[src/rtl/mc_control.sv]
// rtl/mc_control.sv - multi-cycle MIPS control FSM (fetch/decode/execute/memory/write-back)
//
// Purpose: sequences each instruction through the multi-cycle datapath one
// step per clock, stalling in FETCH/MEM_RD/MEM_WR until mem_ready_i.
// Optional MULT/DIV support is compiled in with `define MC_CONTROL_MDU_EN.
//
// Ports:
//   clk_i, rst_i         clock, asynchronous active-high reset
//   opcode_i, funct_i    IR[31:26], IR[5:0]
//   mem_ready_i          memory completes the current access this cycle
//   pc_write_o           unconditional PC load (Mealy on mem_ready_i in FETCH)
//   pc_write_cond_o      PC load qualified by ALU branch result
//   pc_source_o          00 ALU, 01 ALUOut, 10 jump target, 11 rs
//   i_or_d_o             memory address: 0 PC, 1 ALUOut
//   mem_read_o, mem_write_o, ir_write_o   memory/IR strobes
//   reg_write_o, reg_dst_o, mem_to_reg_o  register file write controls
//   alu_src_a_o, alu_src_b_o, alu_op_o    ALU operand/operation selects
//   mdu_start_o          one-cycle MULT/DIV launch pulse
//   illegal_o            one-cycle pulse on an undecodable instruction
//   state_o              current state (debug)

module mc_control #(
   parameter int ALUOP_W    = 4,
   parameter int MDU_CYCLES = 8
) (
   input  logic               clk_i,
   input  logic               rst_i,
   input  logic [5:0]         opcode_i,
   input  logic [5:0]         funct_i,
   input  logic               mem_ready_i,
   output logic               pc_write_o,
   output logic               pc_write_cond_o,
   output logic [1:0]         pc_source_o,
   output logic               i_or_d_o,
   output logic               mem_read_o,
   output logic               mem_write_o,
   output logic               ir_write_o,
   output logic               reg_write_o,
   output logic [1:0]         reg_dst_o,
   output logic [1:0]         mem_to_reg_o,
   output logic               alu_src_a_o,
   output logic [1:0]         alu_src_b_o,
   output logic [ALUOP_W-1:0] alu_op_o,
   output logic               mdu_start_o,
   output logic               illegal_o,
   output logic [3:0]         state_o
);

   typedef enum logic [3:0] {
      S_FETCH    = 4'd0,
      S_DECODE   = 4'd1,
      S_EXEC_R   = 4'd2,
      S_WB_R     = 4'd3,
      S_EXEC_I   = 4'd4,
      S_WB_I     = 4'd5,
      S_MEM_ADDR = 4'd6,
      S_MEM_RD   = 4'd7,
      S_WB_MEM   = 4'd8,
      S_MEM_WR   = 4'd9,
      S_BRANCH   = 4'd10,
      S_JUMP     = 4'd11,
      S_MDU_WAIT = 4'd12
   } state_t;

   localparam logic [3:0] OP_ADD  = 4'b0001;
   localparam logic [3:0] OP_SUB  = 4'b0010;
   localparam logic [3:0] OP_AND  = 4'b0011;
   localparam logic [3:0] OP_OR   = 4'b0100;
   localparam logic [3:0] OP_NOR  = 4'b0101;
   localparam logic [3:0] OP_SLT  = 4'b0110;
   localparam logic [3:0] OP_SLL  = 4'b0111;
   localparam logic [3:0] OP_SRL  = 4'b1000;
   localparam logic [3:0] OP_SRA  = 4'b1001;
   localparam logic [3:0] OP_ADDU = 4'b1010;
   localparam logic [3:0] OP_SUBU = 4'b1011;
   localparam logic [3:0] OP_BGTZ = 4'b1100;
   localparam logic [3:0] OP_BGEZ = 4'b1101;
   localparam logic [3:0] OP_BNE  = 4'b1110;
   localparam logic [3:0] OP_LUI  = 4'b1111;

   localparam logic [5:0] OPC_RTYPE = 6'b000000;
   localparam logic [5:0] OPC_JAL   = 6'b000011;
   localparam logic [5:0] OPC_LW    = 6'b100011;
   localparam logic [5:0] OPC_SW    = 6'b101011;
   localparam logic [5:0] FN_JR     = 6'b001000;

   state_t     state_q, state_d;
   logic [3:0] r_aop, i_aop, b_aop;
   logic       r_ok, i_ok, b_ok;
   logic       is_jr, is_jal, is_mem, is_mdu;
   state_t     dec_next;
   logic       dec_ill;
   logic [3:0] aop;

   // ------------------------------------------------------------------
   // Instruction field decode
   // ------------------------------------------------------------------
   always_comb begin
      r_aop = OP_ADD;
      r_ok  = 1'b1;
      case (funct_i)
         6'b100000: r_aop = OP_ADD;
         6'b100001: r_aop = OP_ADDU;
         6'b100010: r_aop = OP_SUB;
         6'b100011: r_aop = OP_SUBU;
         6'b100100: r_aop = OP_AND;
         6'b100101: r_aop = OP_OR;
         6'b100111: r_aop = OP_NOR;
         6'b101010: r_aop = OP_SLT;
         6'b000000: r_aop = OP_SLL;
         6'b000010: r_aop = OP_SRL;
         6'b000011: r_aop = OP_SRA;
         default:   r_ok  = 1'b0;
      endcase

      i_aop = OP_ADD;
      i_ok  = 1'b1;
      case (opcode_i)
         6'b001000: i_aop = OP_ADD;
         6'b001001: i_aop = OP_ADDU;
         6'b001100: i_aop = OP_AND;
         6'b001101: i_aop = OP_OR;
         6'b001010: i_aop = OP_SLT;
         6'b001111: i_aop = OP_LUI;
         default:   i_ok  = 1'b0;
      endcase

      // bgez is REGIMM (opcode 000001); rt is not visible here
      b_aop = OP_SUB;
      b_ok  = 1'b1;
      case (opcode_i)
         6'b000100: b_aop = OP_SUB;
         6'b000101: b_aop = OP_BNE;
         6'b000111: b_aop = OP_BGTZ;
         6'b000001: b_aop = OP_BGEZ;
         default:   b_ok  = 1'b0;
      endcase

      is_jr  = (opcode_i == OPC_RTYPE) && (funct_i == FN_JR);
      is_jal = (opcode_i == OPC_JAL);
      is_mem = (opcode_i == OPC_LW) || (opcode_i == OPC_SW);
`ifdef MC_CONTROL_MDU_EN
      is_mdu = (opcode_i == OPC_RTYPE) &&
               ((funct_i == 6'b011000) || (funct_i == 6'b011010));
`else
      is_mdu = 1'b0;
`endif

      dec_next = S_FETCH;
      dec_ill  = 1'b0;
      if (opcode_i == OPC_RTYPE) begin
         if (r_ok)        dec_next = S_EXEC_R;
         else if (is_jr)  dec_next = S_JUMP;
         else if (is_mdu) dec_next = S_MDU_WAIT;
         else             dec_ill  = 1'b1;
      end else if (i_ok)   dec_next = S_EXEC_I;
      else if (is_mem)     dec_next = S_MEM_ADDR;
      else if (b_ok)       dec_next = S_BRANCH;
      else if (is_jal)     dec_next = S_JUMP;
      else                 dec_ill  = 1'b1;
   end

   // ------------------------------------------------------------------
   // MDU busy counter
   // ------------------------------------------------------------------
`ifdef MC_CONTROL_MDU_EN
   localparam logic [7:0] MDU_LOAD = 8'(MDU_CYCLES - 1);
   logic [7:0] cnt_q, cnt_d;

   always_ff @(posedge clk_i or posedge rst_i) begin
      if (rst_i) cnt_q <= 8'd0;
      else       cnt_q <= cnt_d;
   end

   always_comb begin
      cnt_d = cnt_q;
      if (state_q == S_DECODE && state_d == S_MDU_WAIT)
         cnt_d = MDU_LOAD;
      else if (state_q == S_MDU_WAIT && cnt_q != 8'd0)
         cnt_d = cnt_q - 8'd1;
   end
`else
   logic [7:0] unused_mdu_cycles;
   assign unused_mdu_cycles = 8'(MDU_CYCLES);
`endif

   // ------------------------------------------------------------------
   // FSM: state register
   // ------------------------------------------------------------------
   always_ff @(posedge clk_i or posedge rst_i) begin
      if (rst_i) state_q <= S_FETCH;
      else       state_q <= state_d;
   end

   // ------------------------------------------------------------------
   // FSM: next state
   // ------------------------------------------------------------------
   always_comb begin
      state_d = S_FETCH;
      case (state_q)
         S_FETCH:    state_d = mem_ready_i ? S_DECODE : S_FETCH;
         S_DECODE:   state_d = dec_next;
         S_EXEC_R:   state_d = S_WB_R;
         S_EXEC_I:   state_d = S_WB_I;
         S_MEM_ADDR: state_d = (opcode_i == OPC_LW) ? S_MEM_RD : S_MEM_WR;
         S_MEM_RD:   state_d = mem_ready_i ? S_WB_MEM : S_MEM_RD;
         S_MEM_WR:   state_d = mem_ready_i ? S_FETCH : S_MEM_WR;
`ifdef MC_CONTROL_MDU_EN
         S_MDU_WAIT: state_d = (cnt_q == 8'd0) ? S_FETCH : S_MDU_WAIT;
`endif
         default:    state_d = S_FETCH;
      endcase
   end

   // ------------------------------------------------------------------
   // FSM: outputs (forced to 0 while reset is held)
   // ------------------------------------------------------------------
   always_comb begin
      pc_write_o      = 1'b0;
      pc_write_cond_o = 1'b0;
      pc_source_o     = 2'b00;
      i_or_d_o        = 1'b0;
      mem_read_o      = 1'b0;
      mem_write_o     = 1'b0;
      ir_write_o      = 1'b0;
      reg_write_o     = 1'b0;
      reg_dst_o       = 2'b00;
      mem_to_reg_o    = 2'b00;
      alu_src_a_o     = 1'b0;
      alu_src_b_o     = 2'b00;
      aop             = 4'b0000;
      mdu_start_o     = 1'b0;
      illegal_o       = 1'b0;
      if (!rst_i) begin
         case (state_q)
            S_FETCH: begin
               mem_read_o  = 1'b1;
               alu_src_b_o = 2'b01;
               aop         = OP_ADD;
               // IR/PC load only on the cycle the fetch completes
               ir_write_o  = mem_ready_i;
               pc_write_o  = mem_ready_i;
            end
            S_DECODE: begin
               alu_src_b_o = 2'b11;
               aop         = OP_ADD;
               illegal_o   = dec_ill;
            end
            S_EXEC_R: begin
               alu_src_a_o = 1'b1;
               aop         = r_aop;
            end
            S_WB_R: reg_write_o = 1'b1;
            S_EXEC_I: begin
               alu_src_a_o = 1'b1;
               alu_src_b_o = 2'b10;
               aop         = i_aop;
            end
            S_WB_I: begin
               reg_write_o = 1'b1;
               reg_dst_o   = 2'b01;
            end
            S_MEM_ADDR: begin
               alu_src_a_o = 1'b1;
               alu_src_b_o = 2'b10;
               aop         = OP_ADD;
            end
            S_MEM_RD: begin
               mem_read_o = 1'b1;
               i_or_d_o   = 1'b1;
            end
            S_WB_MEM: begin
               reg_write_o  = 1'b1;
               reg_dst_o    = 2'b01;
               mem_to_reg_o = 2'b01;
            end
            S_MEM_WR: begin
               mem_write_o = 1'b1;
               i_or_d_o    = 1'b1;
            end
            S_BRANCH: begin
               alu_src_a_o     = 1'b1;
               aop             = b_aop;
               pc_write_cond_o = 1'b1;
               pc_source_o     = 2'b01;
            end
            S_JUMP: begin
               pc_write_o = 1'b1;
               if (is_jal) begin
                  pc_source_o  = 2'b10;
                  reg_write_o  = 1'b1;
                  reg_dst_o    = 2'b10;
                  mem_to_reg_o = 2'b10;
               end else begin
                  pc_source_o  = 2'b11;
               end
            end
`ifdef MC_CONTROL_MDU_EN
            // counter still holds its load value only in the entry cycle
            S_MDU_WAIT: mdu_start_o = (cnt_q == MDU_LOAD);
`endif
            default: ;
         endcase
      end
   end

   assign alu_op_o = ALUOP_W'(aop);
   assign state_o  = rst_i ? 4'd0 : state_q;

endmodule
[config.mk]
export PLATFORM = ihp-sg13g2
export DESIGN_NAME = mc_control
export DESIGN_NICKNAME = d
export VERILOG_FILES = /design/src/rtl/mc_control.sv
export SDC_FILE = /design/constraint.sdc
export NUM_CORES = 1
export LEC_CHECK = 0
export BUFFER_PORTS_ARGS = -buffer_cell sg13g2_buf_2
export CAP_MARGIN = 30
export CORE_MARGIN = 20
export CORE_UTILIZATION = 40
export DETAILED_ROUTE_END_ITERATION = 16
export GPL_TIMING_DRIVEN = 0
export PLACE_DENSITY = 0.75
export SLEW_MARGIN = 20
export SYNTH_ARGS = -nofsm -noshare
export SYNTH_HDL_FRONTEND = slang
export SYNTH_SLANG_ARGS = --single-unit
[constraint.sdc]
create_clock -name clk_i -period 1.2 [get_ports clk_i]
set_clock_uncertainty 0.1 [all_clocks]
set_input_delay 0.06 -clock clk_i [delete_from_list [all_inputs] [get_ports clk_i]]
set_output_delay 0.06 -clock clk_i [all_outputs]
set_load 0.005 [all_outputs]
Yosys cells after proc, flatten, opt, wreduce, memory -nomap -nowiden
Cells that the tools add are included.
{"block": "totals", "out_inout_bits": 26, "register_bits": 4, "in_bits": 15, "wordCells": 108}
{"block": "classes", "muxes": 57, "reduce_logical": 15, "n_eq_ne": 35}
{"operator": "6-bit == test (second input constant)", "count": 10}
{"operator": "4-bit 2-to-1 mux", "count": 12}
{"operator": "6-bit by 4-bit == test with 1-bit output (second input constant)", "count": 7}
{"operator": "4-bit case mux with 10 select lines", "count": 1}
{"operator": "1-bit 2-to-1 mux", "count": 29}
{"operator": "4-bit case mux with 7 select lines", "count": 1}
{"operator": "4-bit case mux with 5 select lines", "count": 1}
{"operator": "6-bit by 2-bit == test with 1-bit output (second input constant)", "count": 3}
{"operator": "6-bit by 3-bit == test with 1-bit output (second input constant)", "count": 3}
{"operator": "4-bit by 3-bit == test with 1-bit output (second input constant)", "count": 4}
{"operator": "4-bit == test (second input constant)", "count": 4}
{"operator": "4-bit case mux with 4 select lines", "count": 1}
{"operator": "6-bit zero test", "count": 2}
{"operator": "2-bit case mux with 2 select lines", "count": 3}
{"operator": "4-bit case mux with 3 select lines", "count": 1}
{"operator": "11-bit OR reduction", "count": 1}
{"operator": "2-bit 2-to-1 mux", "count": 5}
{"operator": "4-bit by 2-bit == test with 1-bit output (second input constant)", "count": 2}
{"operator": "2-bit OR reduction", "count": 4}
{"operator": "4-bit OR reduction", "count": 2}
{"operator": "6-bit by 1-bit == test with 1-bit output (second input constant)", "count": 1}
{"operator": "2-bit case mux with 3 select lines", "count": 1}
{"operator": "3-bit OR reduction", "count": 2}
{"operator": "6-bit OR reduction", "count": 1}
{"operator": "5 further kinds", "count": 6}

Depth between registers and ports, before layout
Gate-level depths: netlist of run 1.
{"block": "logic_depth", "depth_word": 9, "ltp_mapped": 6, "depth_no_buf": 5}

Worst setup path before layout of run 1
Ideal clock, no wire load.
{"block": "synth_path", "kind": "register to output", "startpoint": "reg state_q[0]", "endpoint": "out reg_dst_o[1]", "stages_incl_launch_ff": 5, "arrival_ps": 859, "t_required_ps": 1040, "setup_slack_ps": 181, "path_buffers": 2, "cell_sequence": "dfrbpq_1 -> buf_1 -> and3_2 -> and4_1 -> buf_1"}
{"block": "synth_between", "elab_chain_cells": 4, "word_cells_on_any_way": 6, "classes_between": "eq/ne (3); mux (2); reduce/logical (1)"}
{"element": "from (decl)", "line": "87", "text": "state_t state_q, state_d;"}
{"element": "from (signal assigned)", "line": "192", "text": "else state_q <= state_d;"}
{"element": "4-bit == test or 4-bit by 3-bit == test with 1-bit output (tied branches)", "line": "235", "text": "case (state_q)"}
{"element": "2-bit OR reduction (no line)"}
{"element": "2-bit case mux with 2 select lines *", "line": "235"}
{"element": "2-bit 2-to-1 mux *", "line": "234", "text": "if (!rst_i) begin"}
{"element": "to (decl)", "line": "39", "text": "output logic [1:0] reg_dst_o,"}
Every way passes the cells marked *; elsewhere a longest branch is shown, timed or not.

Worst setup path in the final report of run 1
{"block": "layout_path", "startpoint": "reg state_q[1]", "endpoint": "out alu_op_o[0]"}
{"block": "layout_between", "elab_chain_cells": 4, "word_cells_on_any_way": 9, "classes_between": "eq/ne (5); mux (2); reduce/logical (2)"}
{"element": "4-bit by 3-bit == test with 1-bit output (tied with other cells)", "line": "235"}
{"element": "3-bit OR reduction (no line)"}
{"element": "4-bit case mux with 4 select lines *", "line": "235"}
{"element": "4-bit 2-to-1 mux *", "line": "234"}
{"element": "to (decl)", "line": "43", "text": "output logic [ALUOP_W-1:0] alu_op_o,"}
Marked as above.

==> results of run 1 <==
## per-stage QoR
step / hold slack, ps / area [um^2]
after CTS: 133 / 2420
after global routing: 156 / 2530
after global placement: 267 / 2160
after floorplan: 105 / 1850
final: 132 / 2530
after detailed placement: 270 / 2230
## cell type report
type	count	area, um^2
inverter	10	59.9
multi-input combinational	140	1520
buffer	12	160
fill	247	1820
tie	1	7.26
timing repair buffer	60	548
clock buffer	3	27.2
sequential	4	203
## worst max-delay path, cell delays in order (launching register included)
cell	delay (ps)
sg13g2_dfrbpq_2	210
sg13g2_buf_8	80
sg13g2_buf_8	80
sg13g2_or2_1	100
sg13g2_o21ai_1	70
sg13g2_nor2b_2	100
sg13g2_nor4_2	140
sg13g2_nor2_1	50
sg13g2_buf_2	80
## synth_stat cells
master,n
sg13g2_dfrbpq_1,4
sg13g2_xnor2_1,3
sg13g2_a22oi_1,3
sg13g2_buf_2,4
sg13g2_or3_1,1
sg13g2_and2_1,4
sg13g2_nor3_2,2
sg13g2_a21o_1,6
sg13g2_buf_1,6
sg13g2_nor2b_1,10
sg13g2_and3_2,1
sg13g2_nand3b_1,2
sg13g2_nand2_1,9
sg13g2_buf_4,2
sg13g2_nor4_1,3
sg13g2_a221oi_1,4
sg13g2_nor2b_2,1
sg13g2_and4_1,4
sg13g2_nand2b_2,2
sg13g2_nor4_2,2
sg13g2_nor2_1,16
sg13g2_mux2_1,7
sg13g2_or2_1,8
sg13g2_nand2b_1,10
sg13g2_buf_8,1
sg13g2_inv_1,10
sg13g2_a21oi_1,10
sg13g2_or4_1,1
sg13g2_nor2_2,1
sg13g2_tielo,1
sg13g2_o21ai_1,18
sg13g2_nand3_1,4
sg13g2_nor3_1,8
## logic make-up (layout without fill, tap and decap cells)
group                  after synthesis  in the layout
buffers and inverters               23             85
AND/OR/NAND/NOR                     89             89
AO/OA/AOI/OAI                       41             41
multiplexers                         7              7
flip-flops                           4              4
XOR/XNOR                             3              3
other                                1              1
## power groups by stage
stage / logic (mW) / registers (mW) / clock network [mW]
4_1_cts: 0.811 / 0.269 / 0.0792
2_1_floorplan: 0.474 / 0.266 / 0
6_report: 0.924 / 0.283 / 0.0804
5_1_grt: 0.994 / 0.285 / 0.0844
3_5_place_dp: 0.693 / 0.277 / 0
3_3_place_gp: 0.674 / 0.275 / 0
## final timing paths
check / from / to / slack [ps] / cells after the start
max in group asynchronous: rst_i / state_q[3] / 690 / 2
worst max-delay path: state_q[1] / alu_op_o[0] / -9 / 8
worst max register to register: state_q[1] / state_q[3] / 120 / 7
worst min register to register: state_q[2] / state_q[2] / 420 / 4
worst min-delay path: opcode_i[4] / state_q[2] / 130 / 3
min in group asynchronous: rst_i / state_q[0] / 290 / 2
## layer usage
layer / global-route usage [%] / vias to the layer above / wire, um
Metal2: 15.8 / 632 / 2840
Metal1: - / 709 / -
Metal4: 0 / 0 / 254
Metal3: 9.75 / 48 / 2260
Metal5: 0 / - / 0
## layout by cell type (no fill, tap or decap), types with 6 or more instances in the layout
master,n
sg13g2_mux2_1,7
sg13g2_nor3_1,7
sg13g2_o21ai_1,18
sg13g2_a21oi_1,8
sg13g2_nor2b_1,8
sg13g2_buf_8,6
sg13g2_buf_2,47
sg13g2_buf_1,21
sg13g2_inv_1,9
sg13g2_nand2_1,8
sg13g2_nor2_1,15
sg13g2_nand2b_1,8
sg13g2_or2_1,8
sg13g2_a21o_1,6
## what timing repair did
action	4_1_cts	5_1_grt
endpoints found under the setup margin	14	14
gates resized for setup	15	21
setup buffers	12	6
pin swaps	6	12
==> metrics, run 1 <==
net total in the final layout 247; CORE AREA 4350 um^2; clock latency at the later pin of the worst-skew pair ~130 ps; cell chosen for the clock root sg13g2_buf_2; compound-gate portion of the synthesized area 22.8%; initial antenna violation count 0; post-layout total power 1.29 mW; number of nets with antenna violations after routing 0; Antenna diodes 0; total net switching power 0.506 mW; number of setup violations in the final report 1; total gr overflow 0; # clock sinks 4; number of max-fanout violations in the final report 0; RD Place Congestion 0.483; overall die width 108 um; setup slack of the critical path after layout -9.48 ps; row count 17; fin crit share 101%; Switching Share ~40%; total routed wirelength ~5.4 mm; port buffer count 35; portion of total power attributed to sequential cells 22.0%; Worst setup EP type output pin; effective utilization at floorplan a little over two fifths; total power per unit cell area 509 nW/um^2; number of optimization iterations in the first detailed-route pass 4; fraction of the yosys area taken by sequential cells between 10% and 20%; chip height 108 um; clock transition at the registers of the reported paths 30 ps; total number of vias between 1000 and 1500; # placed instances 212; type of the setup path with the least slack register to output pin; worst setup timing slack at the placement stage -97.8 ps; vias in the first global route ~1400; HPWL Detailed 3.95 mm; power share of the combinational group 71.8%; Synth top area share 10.6%; final cell count without fillers 230; post-synthesis share of cell area spent on xor and xnor gates 2.36%; relative slew slack 92.4%; first-pass GRT wire length roughly 8 mm; average wire length per cell after detail routing 23.3 um; critical path data arrival time 1050 ps; H-tree depth 1; cell types with the largest area share after synthesis sg13g2_dfrbpq_1, sg13g2_o21ai_1, sg13g2_mux2_1, sg13g2_nor2_1, sg13g2_a21oi_1; RSZ-0062 raised after global routing true; sum of negative setup slack -9.48 ps; pin count of the biggest net entering global routing 9; Cell variety after synth 33; register bank with the most flops state_q; number of remaining DRC errors 0; gate count after technology mapping 168; number of warnings printed during yosys synthesis 1; flops & latches, synth 4; Synth Area per Inst 11.0 um^2; violations in the final reports setup timing; CTS hold repair buffers 0; CTS Buffer Depth 2; Final min period 1210 ps; share of synthesized cell area in and, or, nand and nor gates 46.9%; net count after synthesis 183; Leak 131 nW; post-synthesis cell area 1850 um^2; required time of the critical path around 1000 ps; detailed-route vias per instance approximately 6; internal power 0.781 mW; number of pins with negative max-slew slack in the final report 0; outcome complete, but fails checks; relative area change from synthesis to final layout 36.8%; Regs by FF count state_q x4; dominant combinational cell family by area after synthesis simple AND/OR/NAND/NOR gates; io pins 41; Tap Count 0; CTS tree built; pin slew with the least headroom to its limit between 150 and 200 ps; dominant cell type by area after synthesis sg13g2_dfrbpq_1; max_cap viols 0; maximum frequency from static timing analysis 827 MHz; share of final-layout standard cells stronger than drive strength 1 34.3%; aggregate global-route resource usage 6.20%; number of violations reported at the end of detailed-routing iteration 0 131; maximum vdd ir drop approximately 8300 uV; post-layout util 58.1%; HP Class primary input to register; clock share of power 6.2%; share of cell area taken by muxes after synthesis 6.88%; max FFs per register 4; die area between 10000 and 15000 um^2; type of origin of the critical path register; number of hold violations in the final report 0; critical path fanouts, max 8; clock buffers created by TritonCTS 3
Note: power is estimated with default switching activity, not from simulation.
==> run 2, diff against run 1 <==
--- a/config.mk
+++ b/config.mk
@@ -14,3 +14,3 @@
 export PLACE_DENSITY = 0.75
-export SLEW_MARGIN = 20
+export SLEW_MARGIN = 40
 export SYNTH_ARGS = -nofsm -noshare
--- a/constraint.sdc
+++ b/constraint.sdc
@@ -4,2 +4,2 @@
 set_output_delay 0.06 -clock clk_i [all_outputs]
-set_load 0.005 [all_outputs]
+set_load 0.1 [all_outputs]
==> metrics, run 2 (synthesis results as in run 1) <==
outcome complete, but fails checks; violations in the final reports setup timing; maximum frequency from static timing analysis ~770 MHz; max FFs per register 4; area of all placed cells without fillers 3160 um^2; Metal2 Resource Use GR 16.8%; net total in the final layout 259; Regs by FF count state_q x4; portion of total power attributed to sequential cells 14.1%; worst-path cell chain nand2b_2 > nor2_2 > and3_2 > and4_2 > buf_16 > buf_16; relative slew slack 91.0%; register bank with the most flops state_q; CTS tree built; clock latency at the later pin of the worst-skew pair 140 ps; cell chosen for the clock root sg13g2_buf_2; pin slew with the least headroom to its limit 226 ps; HPWL Detailed 3.88 mm; average wire length per cell after detail routing 25.3 um; number of nets with antenna violations after routing 0; Largest stage delay, worst path ~230 ps; clock buffers created by TritonCTS 3; overall die width between 100 and 150 um; number of violations reported at the end of detailed-routing iteration 0 105; number of pins with negative max-slew slack in the final report 0; Metal3 Usage GRT between 10% and 20%; Final min period 1300 ps; number of optimization iterations in the first detailed-route pass 4; CTS hold repair buffers 0; initial antenna violation count 0; highest-utilization routing layer at the global route stage Metal2; fin crit share 108%; effective utilization at floorplan 42.5%; critical path data arrival time 1140 ps; share of final-layout standard cells stronger than drive strength 1 42.8%; CTS Buffer Depth 2; total number of vias ~1500; critical path fanouts, max 5; number of max-fanout violations in the final report 0; Tap Count 0; number of hold violations in the final report 0; io pins 41; post-layout total power 2.11 mW; number of setup violations in the final report 10; clock share of power under 10%; power share of the combinational group 81.4%; cell area after placement 2360 um^2; maximum vdd ir drop 18300 uV; relative area change from synthesis to final layout 70.8%; post-layout util 72.5%; Antenna diodes 0; first-pass GRT wire length about 8.6 mm; clock transition at the registers of the reported paths 40 ps; number of remaining DRC errors 0; internal power approximately 1.1 mW; RSZ-0062 raised after global routing true; max_cap viols 0; # placed instances 212; vias in the first global route 1405; setup slack of the critical path after layout -99.1 ps; detailed-route vias per instance 6.32; CORE AREA ~4300 um^2; # clock sinks 4; cell occurring most often along the worst timing path sg13g2_buf_16; HP Class primary input to register; Metal4 Resource Use GR 0%; row count 17; type of the setup path with the least slack register to output pin; die area ~12000 um^2; chip height 108 um; RD Place Congestion between 0.5 and 0.6; highest-count cells in the layout ignoring fill and taps sg13g2_buf_2, sg13g2_buf_1, sg13g2_o21ai_1; cell with the largest stage delay on the worst path sg13g2_and4_2; most common cell after layout, fill and taps aside sg13g2_buf_2; Leak 113 nW; aggregate global-route resource usage 6.57%; Switching Share about half; final cell count without fillers 243; type of origin of the critical path register; total gr overflow 0; required time of the critical path 1040 ps; H-tree depth 1; total power per unit cell area ~670 nW/um^2; Worst setup EP type output pin; total net switching power 1.05 mW; pin count of the biggest net entering global routing 9; port buffer count 35; total routed wirelength 6.15 mm; sum of negative setup slack -627 ps
## run 2: path summary, 6_finish.rpt
check                                     to  slack [ps]  cells after the start   startpoint
min in group asynchronous         state_q[1]         300                      2        rst_i
worst max-delay path            reg_dst_o[1]        -100                      6   state_q[2]
worst max register to register    state_q[0]          70                      7   state_q[1]
max in group asynchronous         state_q[0]         670                      2        rst_i
worst min register to register    state_q[2]         390                      3   state_q[3]
worst min-delay path              state_q[2]         110                      3  opcode_i[4]
## run 2: per-layer routing
| layer | vias up | routed length, um |
|---|---|---|
| Metal5 | - | 0 |
| Metal4 | 0 | 512 |
| Metal3 | 92 | 2460 |
| Metal2 | 710 | 3180 |
| Metal1 | 734 | - |
## run 2: through the flow
stage               hold WS (ps)  worst slack (ps)
CTS                         98.0             -71.7
global route                 135              -161
detailed placement           244              -176
finish                       112             -99.1
floorplan                    104              -508
global placement             247              -101
## run 2: layout make-up
class / instances / area [um^2]
inverters: 10 / 59.9
tie cells: 1 / 7.26
fillers: 198 / 1190
flip-flops and latches: 4 / 203
repair buffers: 71 / 1050
multi-input cells: 140 / 1590
clock buffers: 4 / 34.5
plain buffers: 13 / 210
## run 2: power groups by stage
stage	sequential, mW	combinational [mW]	clock (mW)
final	0.297	1.72	0.0955
after floorplan	0.273	0.928	0
after global placement	0.285	1.13	0
after CTS	0.288	1.46	0.0932
after global routing	0.303	1.79	0.101
after detailed placement	0.287	1.15	0
## run 2: critical path, delay by kind of cell, from the launching register on
family	cells	cell delay, ps
simple gates	4	610
flops	1	210
buf+inv	2	180
## run 2: repair_timing
action / in CTS / in global routing
endpoints found under the setup margin: 19 / 18
resized for setup: 43 / 32
endpoints found under the hold margin: 0 / 0
setup buffers: 16 / 14
pin swaps: 8 / 14
==> run 3, diff against run 2 <==
Settings changed: PLACE_DENSITY 0.75 to unset.
==> metrics, run 3 (synthesis results as in run 1) <==
clock buffers created by TritonCTS 3; worst-path cell chain buf_2 > buf_8 > and3_2 > and4_2 > buf_16 > buf_16; total number of vias 1571; number of cells on the worst reg-to-reg path 6; row count 17; HPWL Detailed between 4 and 5 mm; # clock sinks 4; critical path fanouts, max 8; endpoint of the worst-slack reg-to-reg timing path state_q[2]; share of final-layout standard cells stronger than drive strength 1 41.3%; Leak 108 nW; max FFs per register 4; Worst setup EP type output pin; required time of the critical path about 1000 ps; depth of the worst hold-timing path 3; clock latency at the later pin of the worst-skew pair between 100 and 150 ps; chip height 108 um; RD Place Congestion 0.553; Antenna diodes 0; average wire length per cell after detail routing ~27 um; number of setup violations in the final report 9; setup slack of the critical path after layout -88.0 ps; detailed-route vias per instance 6.49; relative area change from synthesis to final layout 70.3%; pin count of the biggest net entering global routing 9; Largest stage delay, worst path 240 ps; number of optimization iterations in the first detailed-route pass 4; CTS Buffer Depth 2; pin slew with the least headroom to its limit 247 ps; die area 11700 um^2; flop-to-flop setup slack 70 ps; fin crit share 107%; clock transition at the registers of the reported paths approximately 30 ps; R2R Path Start state_q[0]; critical path data arrival time 1130 ps; maximum frequency from static timing analysis 776 MHz; total power per unit cell area 683 nW/um^2; total routed wirelength 6.62 mm; most common cell after layout, fill and taps aside sg13g2_buf_2; maximum vdd ir drop 5150 uV; CTS tree built; first-pass GRT wire length approximately 9 mm; initial antenna violation count 0; number of buffers and inverters on the critical path 4; effective utilization at floorplan 42.5%; sum of negative setup slack -530 ps; vias in the first global route 1388; Regs by FF count state_q x4; RSZ-0062 raised after global routing true; cell chosen for the clock root sg13g2_buf_2; relative slew slack 90.1%; stages on the worst setup path 6; port buffer count 35; cell occurring most often along the worst timing path sg13g2_buf_16; number of violations reported at the end of detailed-routing iteration 0 250; violations in the final reports setup timing; net total in the final layout roughly 260; end point of the critical path reg_dst_o[1]; highest-count cells in the layout ignoring fill and taps sg13g2_buf_2, sg13g2_buf_1, sg13g2_buf_8, sg13g2_o21ai_1, sg13g2_nor2_1; overall die width between 100 and 150 um; H-tree depth 1; type of origin of the critical path register; outcome complete, but fails checks; number of hold violations in the final report 0; HP Class primary input to register; count of filler cells inserted in the layout roughly 220; total gr overflow 0; io pins 41; post-layout total power 2.15 mW; number of remaining DRC errors 0; number of max-fanout violations in the final report 0; storage element area 203 um^2; number of pins with negative max-slew slack in the final report 0; Critical path origin state_q[0]; area used by multi-input combinational logic 1570 um^2; max_cap viols 0; number of nets with antenna violations after routing 0; CTS hold repair buffers 0; aggregate global-route resource usage 6.93%; Final min period 1290 ps; register bank with the most flops state_q; Tap Count 0; cell with the largest stage delay on the worst path sg13g2_and4_2; Top Family by Delay on Critical Path simple AND/OR/NAND/NOR gates; CORE AREA 4350 um^2; type of the setup path with the least slack register to output pin
-- run 3: how the worst min path moves through the flow --
| stage | startpoint | to |
|---|---|---|
| floorplan | opcode_i[4] | state_q[2] |
| global placement | state_q[3] | state_q[2] |
| detailed placement | opcode_i[4] | state_q[2] |
| CTS | opcode_i[4] | state_q[2] |
| global route | opcode_i[4] | state_q[2] |
| finish | opcode_i[4] | state_q[2] |
-- run 3: worst min-delay path, cell delays in order --
cell and delay, ps:
sg13g2_buf_2 100, sg13g2_or4_1 120, sg13g2_a21oi_1 60
-- run 3: metal layers --
| layer | global-route usage (%) | wire (um) |
|---|---|---|
| Metal2 | 18.3 | 3250 |
| Metal3 | 10.4 | 2650 |
| Metal4 | 0 | 676 |
| Metal5 | 0 | 44 |
-- run 3: where the power goes --
group	switching (mW)	internal (mW)	total (mW)
Combinational	0.989	0.784	1.77
Clock	0.0401	0.0582	0.0983
Sequential	0.0326	0.245	0.278
Total	1.06	1.09	2.15
-- run 3: final cells by class --
class | count | area share [%]
multi-input cells | 140 | 49.9
repair buffers | 70 | 34.1
flip-flops and latches | 4 | 6.46
plain buffers | 13 | 6.29
inverters | 10 | 1.90
clock buffers | 4 | 1.10
tie cells | 1 | 0.231
-- run 3: through the flow --
| stage | util, % | worst slack (ps) | hold slack (ps) | area, um^2 | instances |
|---|---|---|---|---|---|
| 6_report | 72.3 | -88.0 | 137 | 3150 | 242 |
| 5_1_grt | 72.3 | -147 | 150 | 3150 | 242 |
| 4_1_cts | 62.2 | -114 | 127 | 2710 | 228 |
| 3_5_place_dp | 54.2 | -181 | 278 | 2360 | 212 |
| 3_3_place_gp | 52.6 | -98.8 | 247 | 2290 | 203 |
| 2_1_floorplan | - | -508 | 104 | 1970 | 168 |
-- run 3: what timing repair did --
item                                    in CTS  in global routing
pin swaps                                    9                 11
gates resized for setup                     35                 36
endpoints found under the setup margin      20                 19
gates cloned                                 0                  0
setup buffers                               12                 16
